**config.mk**
```make
export PLATFORM = ihp-sg13g2
export DESIGN_NAME = bcd_mod_counter
export DESIGN_NICKNAME = d
export VERILOG_FILES = /design/src/rtl/bcd_pkg.sv /design/src/rtl/bcd_digit.sv /design/src/rtl/bcd_mod_counter.sv
export SDC_FILE = /design/constraint.sdc
export NUM_CORES = 1
export LEC_CHECK = 0
export BUFFER_PORTS_ARGS = -buffer_cell sg13g2_buf_1
export CAP_MARGIN = 20
export CORE_AREA = 22 22 85 88
export CTS_BUF_LIST = sg13g2_buf_16
export CTS_CLUSTER_DIAMETER = 40
export DETAILED_ROUTE_END_ITERATION = 8
export DIE_AREA = 0 0 107 110
export GPL_TIMING_DRIVEN = 0
export PLACE_DENSITY = 0.65
export SLEW_MARGIN = 20
export SYNTH_ARGS = -nofsm -noshare
export SYNTH_HDL_FRONTEND = slang
export SYNTH_SLANG_ARGS = --single-unit
```
**constraint.sdc**
```tcl
create_clock -name clk -period 1.25 [get_ports clk]
set_input_delay 0 -clock clk [delete_from_list [all_inputs] [get_ports clk]]
set_output_delay 0 -clock clk [all_outputs]
set_load 0.01 [all_outputs]
```
**src/rtl/bcd_pkg.sv**
```systemverilog
// Shared BCD helpers for the wall-clock counters: digit width, digit check and
// binary<->packed-BCD conversions (up to four digits, digit 0 in bits [3:0]).
package bcd_pkg;

    localparam int BCD_W = 4;

    function automatic logic is_bcd_digit(input logic [BCD_W-1:0] d);
        return d <= 4'd9;
    endfunction

    function automatic logic [15:0] bin_to_bcd(input int v);
        logic [15:0] r;
        int          n;
        r = '0;
        n = v;
        for (int i = 0; i < 4; i++) begin
            r[BCD_W*i +: BCD_W] = 4'(n % 10);
            n = n / 10;
        end
        return r;
    endfunction

    function automatic int bcd_to_bin(input logic [15:0] b);
        int r;
        r = 0;
        for (int i = 3; i >= 0; i--) begin
            r = r * 10 + int'(b[BCD_W*i +: BCD_W]);
        end
        return r;
    endfunction

endpackage

```
**src/rtl/bcd_digit.sv**
```systemverilog
// One BCD digit of the modulo counter; steps up/down when en and cin are high.
// Latency: digit registered, cout combinational. No backpressure: clear > load > step.
// cout asserts when this digit rolls over (9 going up, 0 going down) with cin set.
module bcd_digit
    import bcd_pkg::*;
(
    input  logic             clk,
    input  logic             reset,
    input  logic             en,
    input  logic             up_dn,
    input  logic             cin,
    input  logic             clear,
    input  logic             load,
    input  logic [BCD_W-1:0] load_dig,
    output logic [BCD_W-1:0] dig,
    output logic             cout
);

    assign cout = cin & (up_dn ? (dig == 4'd9) : (dig == 4'd0));

    always_ff @(posedge clk) begin
        if (reset || clear) begin
            dig <= '0;
        end else if (load) begin
            dig <= load_dig;
        end else if (en && cin) begin
            if (up_dn) begin
                dig <= (dig == 4'd9) ? 4'd0 : dig + 4'd1;
            end else begin
                dig <= (dig == 4'd0) ? 4'd9 : dig - 4'd1;
            end
        end
    end

endmodule

```
**src/rtl/bcd_mod_counter.sv**
```systemverilog
// Parametrised BCD modulo-N counter with load check and carry/borrow pulses.
// Latency: one cycle from en/load to value; pulses aligned with the new value.
// No backpressure; define BCD_CNT_SAT_EN to saturate instead of wrapping.
module bcd_mod_counter
    import bcd_pkg::*;
#(
    parameter int DIGITS = 2,
    parameter int MODULO = 60
) (
    input  logic                  clk,
    input  logic                  reset,
    input  logic                  en,
    input  logic                  up_dn,
    input  logic                  load,
    input  logic [BCD_W*DIGITS-1:0] load_val,
    output logic [BCD_W*DIGITS-1:0] value,
    output logic                  carry,
    output logic                  borrow,
    output logic                  load_err,
    output logic                  at_max
);

    localparam int W = BCD_W * DIGITS;
    localparam logic [15:0]  MAX_BCD16 = bin_to_bcd(MODULO - 1);
    localparam logic [W-1:0] MAX_BCD   = MAX_BCD16[W-1:0];

    if (DIGITS < 1 || DIGITS > 4) begin : g_bad_digits
        $error("bcd_mod_counter: DIGITS must be 1..4");
    end
    if (MODULO < 2 || MODULO > 10**DIGITS) begin : g_bad_modulo
        $error("bcd_mod_counter: MODULO must be 2..10**DIGITS");
    end

    logic          load_ok;
    logic          tick;
    logic          at_zero;
    logic          wrap_up;
    logic          wrap_dn;
    logic          step;
    logic          dig_clear;
    logic          dig_load;
    logic [W-1:0]  dig_ld_val;
    logic [DIGITS:0] ripple;
    logic          ripple_unused;

    always_comb begin
        load_ok = (bcd_to_bin(16'(load_val)) < MODULO);
        for (int i = 0; i < DIGITS; i++) begin
            if (!is_bcd_digit(load_val[BCD_W*i +: BCD_W])) begin
                load_ok = 1'b0;
            end
        end
    end

    assign at_max  = (value == MAX_BCD);
    assign at_zero = (value == '0);
    assign tick    = en & ~load;
    assign wrap_up = tick & up_dn & at_max;
    assign wrap_dn = tick & ~up_dn & at_zero;

`ifdef BCD_CNT_SAT_EN
    // At a boundary the digits simply hold; only the pulse records the attempt.
    assign step       = tick & ~wrap_up & ~wrap_dn;
    assign dig_clear  = load & ~load_ok;
    assign dig_load   = load & load_ok;
    assign dig_ld_val = load_val;
`else
    // Modulus wrap reuses the digit clear/load paths rather than the ripple.
    assign step       = tick;
    assign dig_clear  = (load & ~load_ok) | wrap_up;
    assign dig_load   = (load & load_ok) | wrap_dn;
    assign dig_ld_val = load ? load_val : MAX_BCD;
`endif

    assign ripple[0]     = 1'b1;
    assign ripple_unused = ripple[DIGITS];

    for (genvar g = 0; g < DIGITS; g++) begin : g_digit
        bcd_digit u_digit (
            .clk      (clk),
            .reset    (reset),
            .en       (step),
            .up_dn    (up_dn),
            .cin      (ripple[g]),
            .clear    (dig_clear),
            .load     (dig_load),
            .load_dig (dig_ld_val[BCD_W*g +: BCD_W]),
            .dig      (value[BCD_W*g +: BCD_W]),
            .cout     (ripple[g+1])
        );
    end

    always_ff @(posedge clk) begin
        if (reset) begin
            carry    <= 1'b0;
            borrow   <= 1'b0;
            load_err <= 1'b0;
        end else begin
            carry    <= wrap_up;
            borrow   <= wrap_dn;
            load_err <= load & ~load_ok;
        end
    end

endmodule

```
## Word-level counts from Yosys, hierarchy flattened

Index checks and enable logic that the tools add are counted.

- Input port bits: 13
- Bits in registers: 11
- Output and inout bits: 12
- Logic and storage cells: 50

- Bitwise gates (word level): 12
- Magnitude comparators: 3
- Eq/ne operators: 3
- Multipliers: 1
- Reductions and logical operators: 7
- Multiplexer cells: 14
- Add/subtract/negate cells: 5

Operators with widths:

| cell | number |
|---|---|
| $mux W4 | 10 |
| $add A8 B4 Y9 | 1 |
| $lt A9 B6 Y1 const B | 1 |
| $add A4 B1 Y4 const B | 2 |
| $eq A4 B4 Y1 const B | 2 |
| $eq A8 B7 Y1 const B | 1 |
| $le A4 B4 Y1 const B | 2 |
| $logic_not A4 Y1 | 2 |
| $logic_not A8 Y1 | 1 |
| $mux W8 | 1 |
| $sub A4 B1 Y4 const B | 2 |
| $and A1 B1 Y1 | 7 |
| $mul A4 B3 Y7 const B | 1 |
| $reduce_bool A2 Y1 | 2 |
| $mux W1 | 3 |
| $not A1 Y1 | 3 |
| $or A1 B1 Y1 | 2 |
| $logic_and A1 B1 Y1 | 1 |
| $logic_or A1 B1 Y1 | 1 |

## Depth between registers and ports, before layout

Gate-level depths: netlist of the first run.

- Word-level depth: 9
- Mapped depth: 7
- Gate-level depth less buffers: 5

## By module

Synthesis of the first run repeated with hierarchy kept, for this count alone.

- Cell total of the unflattened synthesis: 140
- Area, all modules: 2,017.5 µm²

By module, submodules not included:

| module | sequential area each (µm²) | cells each | times used | area an instance (µm²) |
|---|---|---|---|---|
| bcd_digit | 196.0 | 53 | 2 | 792.9 |
| bcd_mod_counter | 147.0 | 34 | 1 | 431.8 |

## Worst setup path after synthesis of the first run

OpenSTA, ideal clock, no wires.

- Path kind: register to register
- From: reg g_digit[1].u_digit.dig[0]
- To: reg g_digit[0].u_digit.dig[3]
- Setup slack: 0.119 ns
- Library setup time: 0.134 ns
- Arrival: 0.997 ns
- Path buffers: 1
- Data required time: 1.116 ns
- Period minus slack after synthesis: 1.131 ns
- Cell stages (with the launch flop): 7
- Path through: dfrbpq_1 buf_16 or4_1 nor4_2 nor2_2 and3_1 nor4_2

- Cells in the longest elaborated chain, start to end: 4
- Elaborated cells between the ends (all ways): 9
- Those cells by class: eq/ne (1); mux (1); bitwise (4); reduce/logical (3)

Ends and longest elaborated chain:

| what | RTL line | source |
|---|---|---|
| from (decl) | bcd_digit.sv:15 | `output logic [BCD_W-1:0] dig,` |
| from (signal assigned) | bcd_digit.sv:25 | `dig <= load_dig;` |
| from (signal assigned) | bcd_digit.sv:28 | `dig <= (dig == 4'd9) ? 4'd0 : dig + 4'd1;` |
| from (signal assigned) | bcd_digit.sv:30 | `dig <= (dig == 4'd0) ? 4'd9 : dig - 4'd1;` |
| $logic_not A8 Y1 / $eq A8 B7 Y1 (equally long branches) | bcd_mod_counter.sv:56, bcd_mod_counter.sv:55 |  |
| $and A1 B1 Y1 (on tied branches) | bcd_mod_counter.sv:59, bcd_mod_counter.sv:58 |  |
| $or A1 B1 Y1 (on tied branches) | bcd_mod_counter.sv:71, bcd_mod_counter.sv:70 |  |
| $mux W4, or another cell as far along | bcd_digit.sv:24 | `end else if (load) begin` |
| to (signal assigned) | bcd_digit.sv:25 |  |
| to (signal assigned) | bcd_digit.sv:28 |  |
| to (signal assigned) | bcd_digit.sv:30 |  |
| to (decl) | bcd_digit.sv:15 |  |

Several ways; a longest one is shown, not always the timed one.
A chain may end at the register's enable or synchronous reset.

## Worst setup path after layout of the first run

- From: reg g_digit[0].u_digit.dig[0]
- To: reg g_digit[0].u_digit.dig[0]

- Cells in the longest elaborated chain, start to end: 5
- Elaborated cells between the ends (all ways): 17
- Those cells by class: add/sub (2); eq/ne (2); mux (5); bitwise (4); reduce/logical (4)

Ends and longest elaborated chain:

| what | RTL line | source |
|---|---|---|
| $sub A4 B1 Y4, or another cell as far along | bcd_digit.sv:30 |  |
| $mux W4 (on tied branches) | bcd_digit.sv:30, bcd_digit.sv:28 |  |
| $mux W4 | bcd_digit.sv:27 | `if (up_dn) begin` |
| $mux W4 | bcd_digit.sv:26 | `end else if (en && cin) begin` |
| $mux W4 | bcd_digit.sv:24 |  |

Several ways; a longest one is shown, not always the timed one. The select of a mux whose other input is x is not followed.

==> results of run 1 <==
-- power groups by stage --
stage	Clock [W]	Sequential, W	Combinational, W
finish	0.000465	0.000509	0.000187
global route	0.000486	0.000512	0.000207
CTS	0.000472	0.000508	0.000182
detailed placement	0	0.000510	0.000173
global placement	0	0.000511	0.000164
floorplan	0	0.000513	0.000120
-- cells by family after synthesis --
logic type | count (synthesis) | synth area share
buf+inv | 15 | 0.0968
mux | 1 | 0.0108
flops | 11 | 0.319
other cells | 1 | 0.00430
xor+xnor | 6 | 0.0516
simple gates | 59 | 0.358
compound gates | 25 | 0.159
-- worst paths after layout --
check | startpoint | end | cells after the start
max | g_digit[0].u_digit.dig[0] | g_digit[0].u_digit.dig[0] | 7
min | reset | borrow | 2
max reg2reg | g_digit[0].u_digit.dig[0] | g_digit[0].u_digit.dig[0] | 7
min reg2reg | g_digit[1].u_digit.dig[3] | g_digit[1].u_digit.dig[3] | 2
-- placed cells by master, fill, tap and decap left out, drive strengths merged --
master  synthesis  layout
xnor2           6       6
nor2b           3       3
nand4           1       1
or2             4       4
o21ai           9       9
nand3           6       6
tiehi           1      11
and2            1       1
nor2            9       9
nand2           9       9
nor4            8       8
or4             2       2
a221oi          7       7
a21oi           7       7
nand2b          6       6
mux2            1       1
nand3b          3       3
and3            6       6
dfrbpq         11      11
a22oi           2       2
buf             8      50
nor3            1       1
inv             7       8
-- final cells by class --
type	count	area (µm²)	share of cell area
clock inverters	1	5.44	0.00247
repair buffers	42	363	0.165
inverters	7	38.1	0.0173
flip-flops and latches	11	543	0.246
multi-input cells	91	994	0.452
tie cells	11	79.8	0.0363
clock buffers	3	136	0.0618
plain buffers	5	41.7	0.0190
-- layer usage --
metal   part of all wire  wire (µm)  global-route usage  vias to the layer above
Metal1                 -          -                   -                      530
Metal2              0.54       1970               0.113                      447
Metal3              0.46       1690              0.0720                       12
Metal4            0.0057         21                   0                        0
Metal5                 0          0                   0                        -
-- repair_timing --
action,4_1_cts,5_1_grt
gates resized for setup,4,14
setup endpoints to repair,8,9
setup buffers,8,3
hold buffers,0,0
pin swaps,7,10
-- state kept, by name (all words and copies together) (netlist names) --
register / flops
load_err: 1
g_digit.u_digit.dig: 8
borrow: 1
carry: 1
-- synth_stat cells (all sizes together) --
cell type and count:
dfrbpq 11, nand2 9, nor2 9, o21ai 9, buf 8, nor4 8
a21oi 7, a221oi 7, inv 7, and3 6, nand2b 6, nand3 6
xnor2 6, or2 4, nand3b 3, nor2b 3, a22oi 2, or4 2
and2 1, mux2 1, nand4 1, nor3 1, tiehi 1
-- stage by stage --
step	setup TNS [ps]	instances	power (W)
global placement	0	152	0.000674
finish	0	171	0.00116
global route	-9.26	171	0.00120
detailed placement	-671	160	0.000683
CTS	0	172	0.00116
floorplan	0	128	0.000633
==> flow_summary.ini, run 1 <==
[outcome]
outcome = finished, final reports clean

[grt]
grt_pass1_wl_um = 5830
grt_max_degree = 9
gr-total-overflow = 0
grt_pass1_vias = 1003
track_usage = 0.0452
antenna_found_initial = 0

[placement]
port_buffers = 24
dpl-instance-area_mm2 = 0.00199
dp.final_hpwl_um = 2830
dp_slack_ps = -183
place_congestion = 0.505

[yosys]
syn-mean-instance-area_um2 = 14.3
synth_cell_types = 31
netlist_area_mm2 = 0.00169
ys_seq_elements = 11
synth_largest_area_cell = dfrbpq_1
postSynthCellCount = 118
synth_area_leaders = dfrbpq_1, a221oi_1, xnor2_1
yosysWarnings = 1
synth.top_cell.area_share = 0.319
seq_area_frac_synth = 0.319

[layout]
fillCellCount = 244
antennaDiodeCount = 0
utilization = 0.545
postLayoutCellArea_mm2 = 0.00220
nNetsFinal = 185
syn2layout_area_growth_pct = 30.4
drive_gt1_frac = 0.140

[floorplanning]
io_pins = 25
taps = 0
rows = 17
die_area_mm2 = 0.0118
core_area_mm2 = 0.00404
die_width_um = 107
initial_utilization = 0.418
die_h_um = 110

[power_and_ir_drop]
power_frac_clock = 0.401
p_comb_frac = 0.161
seqPwrFrac = 0.439
power_switching_w = 0.000225
switching_share = 0.194
power.density_mw_per_mm2 = 527
total_leakage_power_nw = 125
peakVddDrop_mv = 1.96
p_int_w = 0.000936

[clock_network]
cts_sinks = 11
clock_path_buffers = 2
clkTransAtPathRegs_ps = 20
numCtsBuffers = 3
clockRootBuffer = buf_16
clk_latency_ps = 120
tritoncts = done
htree_levels = 1

[sta]
tightest_slew_ps = 194
timing.slew.headroom = 0.923
setup_violations = 0
slew_viol_final = 0
hold_viol_final = 0
period_minus_slack_ps = 1160
skew_ps = 0.216
fin_ws_ps = 87.9
post-route-period-util = 0.930
fmax_ghz = 0.861
drv_fanout = 0
holdWs_ps = 35.2

[route]
firstDrtPassIters = 4
wl_per_cell_um = 21.5
drt-initial-drc-count = 66
vias_per_cell = 5.78
postRouteAntennaNets = 0
wirelength_um = 3680
drc = 0
vias = 989

[worst_setup_path]
path_delay_family = simple AND/OR/NAND/NOR gates
critical_path_required_ps = 1240
worstPathArrival_ps = 1150
critPathKind = register to register
cp-start-kind = register
max_stage_delay_ps = 250
cp_slowest_cell = or4_1
crit_chain = or4_1 > buf_1 > nor4_2 > buf_2 > or2_1 > a22oi_1 > a21oi_1
crit_fanout = 8
endpoint_kind = register
cp.buffers_inverters = 2
reg2reg_slack_ps = 90

[min_path]
hp-class = input pin to register

[job]
max_cap_violations = 0
(Power assumes the default switching activity.)
==> run 2, diff against run 1 <==
Settings changed: BUFFER_PORTS_ARGS -buffer_cell sg13g2_buf_1 to -buffer_cell sg13g2_buf_2.
==> flow_summary.ini, run 2 (synthesis gave the netlist of run 1 again) <==
[sta]
period_minus_slack_ps = 1190
setup_violations = 0
post-route-period-util = 0.951
skew_ps = 0.594
fmax_ghz = 0.841
holdWs_ps = 12.1
hold_viol_final = 0
drv_fanout = 0
fin_setup_tns_ps = 0
slew_viol_final = 0
tightest_slew_ps = 194
timing.slew.headroom = 0.922

[worst_setup_path]
reg2reg_depth = 6
reg2reg_from = g_digit[0].u_digit.dig[2]
reg2reg_slack_ps = 60
cp-start-kind = register
critPathKind = register to register
critical_path_required_ps = 1220
crit_fanout = 8
r2r_end = g_digit[1].u_digit.dig[2]
worstPathArrival_ps = 1160
endpoint_kind = register

[route]
wl_per_cell_um = 21.8
drt-initial-drc-count = 73
wl_metal2_um = 1950
vias_per_cell = 5.71
firstDrtPassIters = 4
metal4RoutedLength_um = 26
vias = 977
wirelength_um = 3720
drc = 0
postRouteAntennaNets = 0
wl_metal3_um = 1750

[grt]
gr-total-overflow = 0
grt_max_degree = 9
track_usage = 0.0448
grt_pass1_wl_um = 5760
grt_pass1_vias = 980
antenna_found_initial = 0

[power_and_ir_drop]
peakVddDrop_mv = 1.58
power.density_mw_per_mm2 = 508
seqPwrFrac = 0.435
power_switching_w = 0.000225
total_leakage_power_nw = 121
p_total_w = 0.00118
p_comb_frac = 0.173
switching_share = 0.191
power_frac_clock = 0.393
p_int_w = 0.000952

[clock_network]
cts_sinks = 11
numCtsBuffers = 3
tritoncts = done
clockRootBuffer = buf_16
htree_levels = 1
clock_path_buffers = 2
clk_latency_ps = 120
clkTransAtPathRegs_ps = 20

[layout]
nNetsFinal = 185
drive_gt1_frac = 0.310
layoutNonFillerInstCount = 171
final_cell_mix = buf_2, buf_1, tiehi
syn2layout_area_growth_pct = 37.3
postLayoutCellArea_mm2 = 0.00232
final_common_cell = buf_2
antennaDiodeCount = 0
largest_register_ffs = 8
regMostFlops = g_digit.u_digit.dig

[min_path]
worstHoldEndpoint = borrow
hp-class = input pin to register
holdPathStages = 2
min_from = reset

[floorplanning]
io_pins = 25
initial_utilization = 0.418
taps = 0
die_area_mm2 = 0.0118
die_h_um = 110
rows = 17
die_width_um = 107
core_area_mm2 = 0.00404

[placement]
dpl-instance-area_mm2 = 0.00204
place_congestion = 0.504
dp.cells = 160
dp.final_hpwl_um = 2860
port_buffers = 24

[job]
max_cap_violations = 0

[outcome]
outcome = finished, final reports clean
-- run 2: how the worst max path moves through the flow --
stage                                    startpoint                        end  slack [ps]  depth (start not counted)
after floorplan           g_digit[1].u_digit.dig[0]  g_digit[0].u_digit.dig[3]         120                          6
after global placement    g_digit[1].u_digit.dig[0]  g_digit[0].u_digit.dig[3]           9                          6
after detailed placement  g_digit[1].u_digit.dig[0]  g_digit[0].u_digit.dig[3]        -180                          7
after CTS                 g_digit[1].u_digit.dig[0]  g_digit[0].u_digit.dig[0]           1                          8
after global routing      g_digit[0].u_digit.dig[2]  g_digit[1].u_digit.dig[2]          -3                          6
final                     g_digit[0].u_digit.dig[2]  g_digit[1].u_digit.dig[2]          60                          6
-- run 2: layout make-up --
type                       instances  area, µm²
fill                             234       1720
multi-input combinational         91       1010
sequential                        11        546
timing repair buffer              42        452
clock buffer                       3        136
tie                               11       79.8
buffer                             5       47.2
inverter                           7       38.1
clock inverter                     1       5.44
-- run 2: through the flow --
stage               worst slack, ps   util
floorplan                       119      -
finish                         61.4  0.573
global placement               8.89  0.489
CTS                            1.34  0.552
detailed placement             -183  0.504
global route                  -3.28  0.573
-- run 2: critical path, cell delays in order (launching register included) --
cell      delay [ps]
dfrbpq_2         200
buf_16            80
or4_1            210
nor4_2           160
o21ai_1          100
mux2_1           150
a221oi_1         130
-- run 2: repair_timing --
item / CTS / global route
setup buffers: 6 / 4
endpoints found under the setup margin: 8 / 8
hold buffers: 0 / 0
pin swaps: 4 / 12
resized for setup: 4 / 21
-- run 2: power groups by stage --
stage	Combinational (W)	Sequential (W)	Clock (W)
after CTS	0.000189	0.000507	0.000471
after detailed placement	0.000180	0.000511	0
after floorplan	0.000120	0.000513	0
after global routing	0.000222	0.000514	0.000485
after global placement	0.000171	0.000511	0
final	0.000203	0.000512	0.000462
-- run 2: routing by layer --
metal	part of all wire	GRT usage	vias to the layer above
Metal1	-	-	527
Metal2	0.52	0.109	439
Metal3	0.47	0.0742	11
Metal4	0.0070	0	0
Metal5	0	0	-
